===== config.mk =====
export PLATFORM = ihp-sg13g2
export DESIGN_NAME = wash_water_arbiter_flat
export DESIGN_NICKNAME = d
export VERILOG_FILES = /design/src/rtl/wash_water_arbiter_if.sv /design/src/rtl/wash_water_arbiter.sv /design/src/flat_wrapper.sv
export SDC_FILE = /design/constraint.sdc
export NUM_CORES = 1
export LEC_CHECK = 0
export BUFFER_PORTS_ARGS = -buffer_cell sg13g2_buf_2
export CAP_MARGIN = 5
export CORE_AREA = 18 18 81 84
export DETAILED_ROUTE_END_ITERATION = 10
export DIE_AREA = 0 0 99 102
export PLACE_DENSITY = 0.51
export RECOVER_POWER = 25
export SETUP_SLACK_MARGIN = 0.1
export SLEW_MARGIN = 20
export SYNTH_ARGS = -nofsm -noshare
export SYNTH_HDL_FRONTEND = slang
export SYNTH_SLANG_ARGS = --single-unit

===== constraint.sdc =====
create_clock -name timer -period 1 [get_ports timer]
set_input_delay 0.2 -clock timer [delete_from_list [all_inputs] [get_ports timer]]
set_output_delay 0.2 -clock timer [all_outputs]
set_load 0.05 [all_outputs]

===== src/rtl/wash_water_arbiter_if.sv =====
// Valve-arbiter bundle: per-machine request/done in, one-hot grant, valve drive,
// busy index and sticky timeout flags out.
interface wash_water_arbiter_if #(
  parameter int N = 4
);
  logic [N-1:0]         req;
  logic [N-1:0]         done;
  logic [N-1:0]         grant;
  logic                 valve;
  logic [$clog2(N)-1:0] busy_id;
  logic [N-1:0]         timeout;

  modport master (output req, output done,
                  input grant, input valve, input busy_id, input timeout);
  modport slave  (input req, input done,
                  output grant, output valve, output busy_id, output timeout);
endinterface


===== src/rtl/wash_water_arbiter.sv =====
// Round-robin hot-water valve arbiter with post-release settle interval.
// Optional hold watchdog and sticky timeout flags: define WASH_ARB_WATCHDOG_EN.
module wash_water_arbiter #(
  parameter int N        = 4,
  parameter int MAX_HOLD = 8,
  parameter int SETTLE   = 2
) (
  input  logic                 timer,
  input  logic                 reset,
  wash_water_arbiter_if.slave  bus,
  output logic [1:0]           o_dbg_state
);
  localparam int LW = $clog2(N);
  localparam int SW = $clog2(SETTLE + 1);
  localparam int HW = $clog2(MAX_HOLD) + 1;

  if (N < 2 || N > 8 || MAX_HOLD < 2 || SETTLE < 1) begin : g_bad_param
    $error("wash_water_arbiter: parameter out of range");
  end

  // Handshake: a machine holds req high while it needs water; it owns the valve
  // from the cycle grant is seen high until it drops req or pulses done.
  typedef enum logic [1:0] {S_IDLE = 2'd0, S_GRANT = 2'd1, S_SETTLE = 2'd2} state_t;

  state_t        r_state, w_state_nxt;
  logic [N-1:0]  r_grant, w_grant_nxt;
  logic          r_valve;
  logic [LW-1:0] r_busy_id, w_busy_nxt;
  logic [LW-1:0] r_last, w_last_nxt;
  logic [SW-1:0] r_settle_cnt, w_settle_nxt;
  logic [LW-1:0] w_sel;
  logic          w_found;
`ifdef WASH_ARB_WATCHDOG_EN
  logic [HW-1:0] r_hold_cnt, w_hold_nxt;
  logic [N-1:0]  r_timeout, w_timeout_nxt;
`endif

  // Search starts just after the last winner so every requester gets a turn.
  always_comb begin
    w_sel   = '0;
    w_found = 1'b0;
    for (int i = 1; i <= N; i++) begin
      if (!w_found && bus.req[(int'(r_last) + i) % N]) begin
        w_found = 1'b1;
        w_sel   = LW'((int'(r_last) + i) % N);
      end
    end
  end

  always_comb begin
    w_state_nxt   = r_state;
    w_grant_nxt   = r_grant;
    w_busy_nxt    = r_busy_id;
    w_last_nxt    = r_last;
    w_settle_nxt  = r_settle_cnt;
`ifdef WASH_ARB_WATCHDOG_EN
    w_hold_nxt    = r_hold_cnt;
    w_timeout_nxt = r_timeout;
`endif
    case (r_state)
      S_IDLE: begin
        if (w_found) begin
          w_state_nxt = S_GRANT;
          w_grant_nxt = N'(1) << w_sel;
          w_busy_nxt  = w_sel;
          w_last_nxt  = w_sel;
`ifdef WASH_ARB_WATCHDOG_EN
          w_hold_nxt  = '0;
`endif
        end
      end
      S_GRANT: begin
        // Normal release outranks the watchdog on the same edge.
        if (bus.done[r_busy_id] || !bus.req[r_busy_id]) begin
          w_state_nxt  = S_SETTLE;
          w_grant_nxt  = '0;
          w_settle_nxt = '0;
        end
`ifdef WASH_ARB_WATCHDOG_EN
        else if (r_hold_cnt == HW'(MAX_HOLD - 1)) begin
          w_state_nxt              = S_SETTLE;
          w_grant_nxt              = '0;
          w_settle_nxt             = '0;
          w_timeout_nxt[r_busy_id] = 1'b1;
        end else if (r_hold_cnt != '1) begin
          w_hold_nxt = r_hold_cnt + 1'b1;
        end
`endif
      end
      S_SETTLE: begin
        if (r_settle_cnt == SW'(SETTLE - 1)) begin
          w_state_nxt = S_IDLE;
        end else begin
          w_settle_nxt = r_settle_cnt + 1'b1;
        end
      end
      default: w_state_nxt = S_IDLE;
    endcase
  end

  always_ff @(posedge timer) begin
    if (reset) begin
      r_state      <= S_IDLE;
      r_grant      <= '0;
      r_valve      <= 1'b0;
      r_busy_id    <= '0;
      r_last       <= LW'(N - 1);
      r_settle_cnt <= '0;
`ifdef WASH_ARB_WATCHDOG_EN
      r_hold_cnt   <= '0;
      r_timeout    <= '0;
`endif
    end else begin
      r_state      <= w_state_nxt;
      r_grant      <= w_grant_nxt;
      r_valve      <= |w_grant_nxt;
      r_busy_id    <= w_busy_nxt;
      r_last       <= w_last_nxt;
      r_settle_cnt <= w_settle_nxt;
`ifdef WASH_ARB_WATCHDOG_EN
      r_hold_cnt   <= w_hold_nxt;
      r_timeout    <= w_timeout_nxt;
`endif
    end
  end

  assign bus.grant   = r_grant;
  assign bus.valve   = r_valve;
  assign bus.busy_id = r_busy_id;
`ifdef WASH_ARB_WATCHDOG_EN
  assign bus.timeout = r_timeout;
`else
  assign bus.timeout = '0;
`endif
  assign o_dbg_state = r_state;
endmodule


===== src/flat_wrapper.sv =====
// flat-port wrapper written by rule: the top's interface ports become plain ports
module wash_water_arbiter_flat 
#(
  parameter int N        = 4,
  parameter int MAX_HOLD = 8,
  parameter int SETTLE   = 2
)
  (timer, reset, o_dbg_state, bus_req, bus_done, bus_grant, bus_valve, bus_busy_id, bus_timeout);
  wash_water_arbiter_if #(.N(N)) bus_i ();
  input  logic timer;
  input  logic reset;
  output logic [1:0] o_dbg_state;
  input wire logic [$bits(bus_i.req)-1:0] bus_req;
  input wire logic [$bits(bus_i.done)-1:0] bus_done;
  output wire logic [$bits(bus_i.grant)-1:0] bus_grant;
  output wire logic [$bits(bus_i.valve)-1:0] bus_valve;
  output wire logic [$bits(bus_i.busy_id)-1:0] bus_busy_id;
  output wire logic [$bits(bus_i.timeout)-1:0] bus_timeout;
  assign bus_i.req = bus_req;
  assign bus_i.done = bus_done;
  assign bus_grant = bus_i.grant;
  assign bus_valve = bus_i.valve;
  assign bus_busy_id = bus_i.busy_id;
  assign bus_timeout = bus_i.timeout;
  wash_water_arbiter #(.N(N), .MAX_HOLD(MAX_HOLD), .SETTLE(SETTLE)) u_core (.timer(timer), .reset(reset), .bus(bus_i), .o_dbg_state(o_dbg_state));
endmodule

==> impl_results.md, run 1 <==
- Vias: between 600 and 700
- CORE AREA: between 4000 and 5000 um^2
- Sequential share of power: a little under three fifths
- Main combinational cell family by area after synthesis: simple AND/OR/NAND/NOR gates
- P per Cell Area: between 800 and 900 nW/um^2
- Initial Utilization: about a third
- P_leak: 144 nW
- Seq/Total Area, Yosys: roughly 49%
- Worst-skew pair later-pin latency: ~0.18 ns
- Routed wire length per instance: between 15 and 20 um
- GRT Resource Usage Total: between 3 and 4%
- Share of cells above drive strength 1: 23.9%
- ANT nets after route: 0
- CTS Sinks: 13
- Crit path time final: between 0.9 and 1 ns
- Cell family with most CP delay: flip-flops
- Clock power share: roughly an eighth
- Crit Path Category: flop to flop
- Critical Path AT: 1.00 ns
- CTS Buffer Depth: 2
- Hold depth: 2
- Cell area after synthesis: about 1300 um^2
- Drt via density: about 5
- Worst Hold Class: input pin to flop
- Design Area, Final: 1750 um^2
- CTS Root Cell: buf_2
- Initial antenna violation count: 0
- Critical Path Sink Type: flop
- CTS tree: built
- Worst Skew: between 0.008 and 0.009 ns
- CTS Hold Buffers Added: 0
- Hold slack: roughly 0.16 ns
- Total detailed-routing wirelength: between 2000 and 3000 um
- Xor and xnor area share after synthesis: 0%
- Maxcap violations: 0
- R2R depth: 6
- Chip height: between 100 and 150 um
- Slew margin rel.: roughly 91%
- Worst ir drop on vdd: ~5100 uV
- Row Count: 17
- Routed wire length on Metal4: ~4 um
- Required @ worst endpoint: 1.05 ns
- Post-Syn Instances: 85
- Nets: 145
- Synth area leader: dfrbpq_1
- Max-fanout violation count: 0
- Number of H-tree levels: 1
- Area of the die: 10100 um^2
- Mux contribution to synthesized area: ~4.3%
- N_diodes: 0
- Slew Viols, Final: 0
- Area Overhead vs Synth: 34.0%
- Area after DPL: 1630 um^2
- CP Cell Sequence: mux2_1 > a22oi_1 > o21ai_1 > buf_2 > or2_1 > a21oi_2
- Most frequent cell after synthesis: dfrbpq_1
- Global-route wire length before repair: around 4300 um
- CP Max Fanout: 5
- Syn_area_per_cell: about 15 um^2
- Post-synthesis simple-gate area fraction: ~29%
- DRT Metal2 WL: between 1000 and 1500 um
- Clock-pin slew on the worst setup and hold paths: ~0.080 ns
- Well Taps: 0
- Synth Register Bits: 13
- Vias in the first global route: ~720
- Metal3 wire length: roughly 1100 um
- Area fraction of the dominant cell type after synthesis: between 40% and 50%
- Fmax: 1050 MHz
- Worst path depth: 6
- Pre-antenna DRT Iters: 4
- Initial DRC Count: 27
- Comb pwr share: a little under a third
- Largest net degree at the start of global routing: 8
- DR DRC count: 0
- Synth top cells by count: dfrbpq_1, a21oi_1, nand2b_1
- Synth warn: 1
- Int Pwr: approximately 1.0 mW
- I/O pin cnt: 23
- Largest cells by area after synthesis: dfrbpq_1, a21oi_1, nand2b_1
- Overall power: around 1.5 mW
- CTS buffer count: 3
- Top routing layer in use: Metal4
- Setup violations, final: 0
- Post-DP HPWL: between 2000 and 2500 um
- Final hold violation count: 0
- Die Wd: 99 um
- Switching Share: around 29%
- RD Place Congestion: 0.487
- Compound-cell area share of the yosys netlist: 12.9%
- Final period util: about 95%
- Grt total ovfl: 0
- PortBufs: 18
- Unrepaired setup endpoints after global routing: yes
- Sw power: approximately 420 uW
- Status: complete, no violations
- Actual slew at the worst max-slew pin: roughly 0.22 ns
- Critical Path Source Type: flop
- CP bufs+invs: 1
- Slowest cell on crit path: dfrbpq_2
- Main synth FF type: dfrbpq_1
- Worst path max stage delay: ~0.24 ns
- Post-synth cell types: 24
- Number of fill cells in the layout: approximately 280
## power groups by stage
stage / logic (mW) / registers, mW / clock network [mW]
2_1_floorplan: 0.198 / 0.928 / 0
3_3_place_gp: 0.406 / 0.845 / 0
3_5_place_dp: 0.405 / 0.846 / 0
4_1_cts: 0.445 / 0.830 / 0.185
5_1_grt: 0.502 / 0.838 / 0.210
6_report: 0.456 / 0.833 / 0.177
## repair_timing
item                                   4_1_cts  5_1_grt
endpoints found under the hold margin        0        0
pin swaps                                    9        6
resized for setup                            7        3
setup buffers                                5        1
setup endpoints to repair                   10       12
## routing by layer
metal	vias up	global-route usage (%)
Metal1	376	-
Metal2	287	9.97
Metal3	2	5.83
Metal5	-	0
Metal4	0	0
## registers in the layout, summed over array words and instances (netlist names)
register / cells
u_core.bus.busy_id: 2
u_core.bus.grant: 4
u_core.bus.valve: 1
u_core.o_dbg_state: 2
u_core.r_last: 2
u_core.r_settle_cnt: 2
## cell usage in the layout (no fill, tap or decap), types with 3 or more instances in the layout
master,instances
nand3_1,4
a21oi_2,4
buf_1,17
inv_1,4
o21ai_1,5
tielo,4
nand2_1,8
a21oi_1,7
dfrbpq_2,3
tiehi,13
buf_2,19
nor2b_1,4
dfrbpq_1,10
nand2b_1,10
nor2_1,3
## worst paths after layout
path | to | slack (ns) | startpoint
max | u_core.bus.grant[2]$_SDFF_PP0_ | 0.05 | u_core.r_last[1]$_SDFFE_PP1P_
max reg2reg | u_core.bus.grant[2]$_SDFF_PP0_ | 0.05 | u_core.r_last[1]$_SDFFE_PP1P_
min reg2reg | u_core.r_settle_cnt[1]$_SDFFE_PP0P_ | 0.30 | u_core.r_settle_cnt[1]$_SDFFE_PP0P_
min | u_core.bus.busy_id[1]$_SDFFE_PP0P_ | 0.16 | reset
## worst reg2reg max path, stage by stage, from the launching register on
cell and delay [ns]:
dfrbpq_2 0.24, mux2_1 0.16, a22oi_1 0.08, o21ai_1 0.06, buf_2 0.10, or2_1 0.12, a21oi_2 0.06
## final cells by class
type                            instances  area, um^2  share of cell area, %
Sequential cell                        13         642                   36.7
Multi-Input combinational cell         62         630                   36.0
Timing Repair Buffer                   35         307                   17.5
Tie cell                               17         123                   7.05
Clock buffer                            3        27.2                   1.55
Inverter                                3        16.3                  0.933
Clock inverter                          1        5.44                  0.311
## per-stage QoR
stage	setup TNS [ns]	std cells	util, %	worst slack, ns
5_1_grt	-0.167	134	43.7	-0.0582
2_1_floorplan	0	100	-	0.0770
3_5_place_dp	-0.0370	124	40.5	-0.0182
6_report	0	134	43.7	0.0501
3_3_place_gp	-0.0146	124	40.5	-0.0136
4_1_cts	0	133	43.1	0.0607
## kinds of logic after synthesis
| group | count (synthesis) |
|---|---|
| mux | 2 |
| flops | 13 |
| simple gates | 42 |
| compound gates | 18 |
| other cells | 2 |
| buf+inv | 8 |
(Power assumes the default switching activity.)
==> run 2: changes to the inputs <==
==> constraint.sdc (replaced) <==
create_clock -name timer -period 1 [get_ports timer]
set_input_delay 0.1 -clock timer [delete_from_list [all_inputs] [get_ports timer]]
set_output_delay 0.1 -clock timer [all_outputs]
set_load 0.05 [all_outputs]
==> impl_results.md, run 2 (synthesis gave the netlist of run 1 again) <==
- ANT nets after route: 0
- CTS tree: built
- GRT Resource Usage Total: 3.65%
- Setup violations, final: 0
- CTS Root Cell: buf_2
- Largest register FFs: 4
- Crit path time final: slightly below 1 ns
- RD Place Congestion: slightly below 0.5
- Final hold violation count: 0
- Int Pwr: slightly above 1 mW
- CTS Sinks: 13
- Total detailed-routing wirelength: around 2500 um
- Area of the die: between 10000 and 15000 um^2
- Maxcap violations: 0
- Actual slew at the worst max-slew pin: between 0.2 and 0.25 ns
- Area Overhead vs Synth: 28.1%
- CTS buffer count: 3
- Row Count: 17
- Reg2reg setup slack: 0.04 ns
- Fmax: 1040 MHz
- Required @ worst endpoint: ~1.1 ns
- Comb pwr share: between 20 and 30%
- Crit Path Category: flop to flop
- Worst ir drop on vdd: between 5000 and 6000 uV
- Number of H-tree levels: 1
- Vias in the first global route: approximately 650
- Chip height: roughly 100 um
- Clock power share: about an eighth
- Initial DRC Count: 24
- Area after DPL: approximately 1600 um^2
- R2R depth: 6
- Unrepaired setup endpoints after global routing: yes
- Clock-pin slew on the worst setup and hold paths: 0.09 ns
- Grt total ovfl: 0
- CP Max Fanout: 7
- Drt via density: between 5 and 6
- Vias: around 620
- Nets: 134
- P_leak: approximately 150 nW
- Final period util: 96.1%
- PortBufs: 18
- Initial antenna violation count: 0
- Well Taps: 0
- CTS Buffer Depth: 2
- Slew margin rel.: 91.2%
- I/O pin cnt: 23
- FF+latch area: approximately 640 um^2
- Hold-critical path endpoint: u_core.bus.busy_id[1]$_SDFFE_PP0P_
- Hold path start: reset
- Worst-skew pair later-pin latency: about 0.18 ns
- Most frequent cells in the layout: buf_2, tiehi, nand2b_1, dfrbpq_1, buf_1
- Critical Path Sink Type: flop
- Worst Skew: 0.00972 ns
- Critical Path Source Type: flop
- Routed wire length per instance: 20.3 um
- R2R Path Start: u_core.r_last[1]$_SDFFE_PP1P_
- Worst Hold Class: input pin to flop
- Number of fill cells in the layout: 277
- Status: complete, no violations
- DR DRC count: 0
- FF-to-FF End: u_core.r_last[0]$_SDFFE_PP1P_
- CORE AREA: 4010 um^2
- Post-DP HPWL: around 2000 um
- Sequential share of power: roughly 58%
- Initial Utilization: between 30% and 40%
- Setup tns final: 0 ns
- Die Wd: ~100 um
- Commonest non-fill, non-tap cell in the layout: buf_2
- Multi-input logic area: between 600 and 700 um^2
- Slew Viols, Final: 0
- Max-fanout violation count: 0
- Share of cells above drive strength 1: between 20% and 30%
- P per Cell Area: 859 nW/um^2
- Largest net degree at the start of global routing: 9
- Global-route wire length before repair: between 4000 and 5000 um
- Hold depth: 2
- Switching Share: between 20% and 30%
- Pre-antenna DRT Iters: 2
- N_diodes: 0
- Sw power: ~410 uW
- Design Area, Final: roughly 1700 um^2
- Critical Path AT: ~1.0 ns
-- run 2: cell count changes in the layout (fill, tap and decap cells not counted) --
cell     change
buf_4        -1
nor2_2       +1
nor2b_2      +1
buf_1        -9
buf_2        -1
nand2_1      -1
nor2_1       -1
nand2_2      +1
nor2b_1      -1
-- run 2: critical path, stage by stage, from the launching register on --
cell and delay (ns):
dfrbpq_2 0.24, mux2_1 0.17, a22oi_1 0.08, o21ai_1 0.13, buf_1 0.11, nor2_2 0.08, o21ai_1 0.06
-- run 2: area by class of cell --
type / instances / share of cell area, %
sequential: 13 / 38.4
multi-input combinational: 62 / 38.3
tie: 17 / 7.38
inverter: 3 / 0.976
clock buffer: 3 / 1.63
timing repair buffer: 24 / 13.0
clock inverter: 1 / 0.325
-- run 2: how the worst max path moves through the flow --
stage | start | to | slack, ns | depth (start not counted)
3_5_place_dp | u_core.r_last[1]$_SDFFE_PP1P_ | u_core.bus.grant[2]$_SDFF_PP0_ | 0.03 | 5
2_1_floorplan | u_core.bus.busy_id[1]$_SDFFE_PP0P_ | u_core.bus.grant[0]$_SDFF_PP0_ | 0.08 | 4
5_1_grt | u_core.r_last[1]$_SDFFE_PP1P_ | u_core.bus.grant[0]$_SDFF_PP0_ | -0.03 | 6
3_3_place_gp | u_core.r_last[1]$_SDFFE_PP1P_ | u_core.bus.grant[2]$_SDFF_PP0_ | 0.02 | 5
4_1_cts | u_core.r_last[1]$_SDFFE_PP1P_ | u_core.bus.grant[2]$_SDFF_PP0_ | 0.05 | 5
6_report | u_core.r_last[1]$_SDFFE_PP1P_ | u_core.r_last[0]$_SDFFE_PP1P_ | 0.04 | 6
-- run 2: metrics by stage --
step                hold WS [ns]  util, %  instances  total power [mW]  worst slack [ns]
floorplan                  0.216        -        100              1.13            0.0770
global placement           0.277     38.7        114              1.23            0.0169
detailed placement         0.285     38.7        114              1.23            0.0311
CTS                        0.101     40.3        121              1.42            0.0485
global route              0.0954     41.7        123              1.51           -0.0292
finish                    0.0955     41.7        123              1.44            0.0386
-- run 2: timing repair --
item	in CTS	in global routing
setup buffers	3	2
hold buffers	0	0
gates resized for setup	3	10
endpoints found under the setup margin	7	12
pin swaps	7	11
-- run 2: power groups by stage --
stage	logic (mW)	clock network [mW]	registers, mW
final	0.422	0.184	0.832
after global routing	0.462	0.211	0.841
after CTS	0.393	0.190	0.832
after global placement	0.377	0	0.849
after detailed placement	0.377	0	0.849
after floorplan	0.198	0	0.928
-- run 2: routing by layer --
| layer | routed length [um] | track usage (%) | vias up |
|---|---|---|---|
| Metal1 | - | - | 353 |
| Metal2 | 1390 | 9.50 | 264 |
| Metal3 | 1090 | 5.50 | 4 |
| Metal4 | 25 | 0 | 0 |
| Metal5 | 0 | 0 | - |
==> run 3: changes to the inputs <==
--- a/config.mk
+++ b/config.mk
@@ -7,10 +7,12 @@
 export LEC_CHECK = 0
 export BUFFER_PORTS_ARGS = -buffer_cell sg13g2_buf_2
 export CAP_MARGIN = 5
+export CELL_PAD_IN_SITES_DETAIL_PLACEMENT = 0
+export CELL_PAD_IN_SITES_GLOBAL_PLACEMENT = 1
 export CORE_AREA = 18 18 81 84
 export DETAILED_ROUTE_END_ITERATION = 10
 export DIE_AREA = 0 0 99 102
-export PLACE_DENSITY = 0.51
+export PLACE_DENSITY = 0.65
 export RECOVER_POWER = 25
 export SETUP_SLACK_MARGIN = 0.1
 export SLEW_MARGIN = 20
==> impl_results.md, run 3 (synthesis gave the netlist of run 1 again) <==
- Status: complete, no violations
- Initial DRC Count: 26
- Share of cells above drive strength 1: about a quarter
- PortBufs: 18
- I/O pin cnt: 23
- Drt via density: ~5
- Post-DP HPWL: a little under 2000 um
- ANT nets after route: 0
- Required @ worst endpoint: 1.05 ns
- P_leak: 148 nW
- CTS tree: built
- Actual slew at the worst max-slew pin: ~0.22 ns
- Area Overhead vs Synth: 29.0%
- Setup ws final: about 0.08 ns
- Setup tns final: 0 ns
- Number of fill cells in the layout: around 270
- Total detailed-routing wirelength: 2380 um
- Overall power: ~1.4 mW
- Routed wire length per instance: roughly 19 um
- Critical Path AT: between 0.9 and 1 ns
- Final hold violation count: 0
- CP startpoint: u_core.bus.busy_id[1]$_SDFFE_PP0P_
- CTS Buffer Depth: 2
- Number of H-tree levels: 1
- Most frequent cells in the layout: buf_2, buf_1, tiehi, nand2b_1, dfrbpq_1
- FF+latch area: 644 um^2
- CORE AREA: roughly 4000 um^2
- Nets: 138
- Slew margin rel.: approximately 90%
- Worst Skew: 0.00271 ns
- Largest net degree at the start of global routing: 8
- RD Place Congestion: roughly 0.47
- CP Max Fanout: 3
- Setup violations, final: 0
- Fin util: 42.0%
- Worst-skew pair later-pin latency: roughly 0.17 ns
- Design Area, Final: approximately 1700 um^2
- Max-fanout violation count: 0
- Metal4 Track Usage GR: 0%
- Initial antenna violation count: 0
- Worst Hold Class: input pin to flop
- Area of the die: 10100 um^2
- Area after DPL: around 1600 um^2
- Maxcap violations: 0
- Grt Metal3 use: roughly 5.2%
- Global-route wire length before repair: around 3800 um
- Die Wd: approximately 99 um
- Slew Viols, Final: 0
- Final period util: 92.2%
- Busiest layer in global routing: Metal2
- Largest register FFs: 4
- GRT Resource Usage Total: around 3.4%
- Row Count: 17
- Vias: roughly 640
- Vias in the first global route: 652
- Place WS: approximately 0.041 ns
- Unrepaired setup endpoints after global routing: yes
- Critical Path Sink Type: flop
- Critical Path Source Type: flop
- Crit Path Category: flop to flop
- Worst ir drop on vdd: roughly 3100 uV
- Clock-pin slew on the worst setup and hold paths: around 0.080 ns
- Commonest non-fill, non-tap cell in the layout: buf_2
- Fin cells: 127
- Fmax: 1080 MHz
- Inst Count DP: between 100 and 150
- R2R Path Start: u_core.bus.busy_id[1]$_SDFFE_PP0P_
- Pre-antenna DRT Iters: 4
- DR DRC count: 0
- Multi-input logic area: ~630 um^2
- P per Cell Area: around 850 nW/um^2
- Grt total ovfl: 0
- Crit path time final: a little over 0.9 ns
- CTS Hold Buffers Added: 0
- CTS Sinks: 13
- CTS buffer count: 3
- Chip height: ~100 um
- Hold slack: a little over 0.07 ns
- N_diodes: 0
- Hold path start: reset
- GR Util Metal2: 8.79%
- CTS Root Cell: buf_2
- Well Taps: 0
- Initial Utilization: roughly a third
run 3: layout make-up:
| class | count | area share (%) |
|---|---|---|
| Inverter | 3 | 0.969 |
| Sequential cell | 13 | 38.2 |
| Multi-Input combinational cell | 62 | 37.6 |
| Clock inverter | 1 | 0.323 |
| Timing Repair Buffer | 28 | 14.0 |
| Tie cell | 17 | 7.32 |
| Clock buffer | 3 | 1.61 |
run 3: path summary, 6_finish.rpt:
check | end | depth (start not counted) | slack [ns]
max | u_core.bus.grant[0]$_SDFF_PP0_ | 4 | 0.08
min | u_core.o_dbg_state[0]$_SDFFE_PP0P_ | 2 | 0.07
max reg2reg | u_core.bus.grant[0]$_SDFF_PP0_ | 4 | 0.08
min reg2reg | u_core.r_settle_cnt[1]$_SDFFE_PP0P_ | 2 | 0.31
run 3: worst max-delay path, cell delays in order, from the launching register on:
cell,delay (ns)
dfrbpq_2,0.22
mux4_1,0.26
and2_2,0.12
nand3b_1,0.13
a21oi_2,0.08
run 3: power breakdown:
group          total (mW)  switching, mW  internal (mW)
Sequential          0.832         0.0382          0.794
Clock               0.173          0.109         0.0635
Combinational       0.425          0.257          0.168
run 3: metal layers:
metal	wire [um]	share of wire, %	vias to the layer above
Metal5	0	0	-
Metal1	-	-	362
Metal2	1320	55	273
Metal4	6	0.25	0
Metal3	1050	44	2
run 3: timing repair:
action,4_1_cts,5_1_grt
pin swaps,8,4
setup buffers,4,4
resized for setup,2,8
gates cloned,0,0
endpoints found under the setup margin,7,12
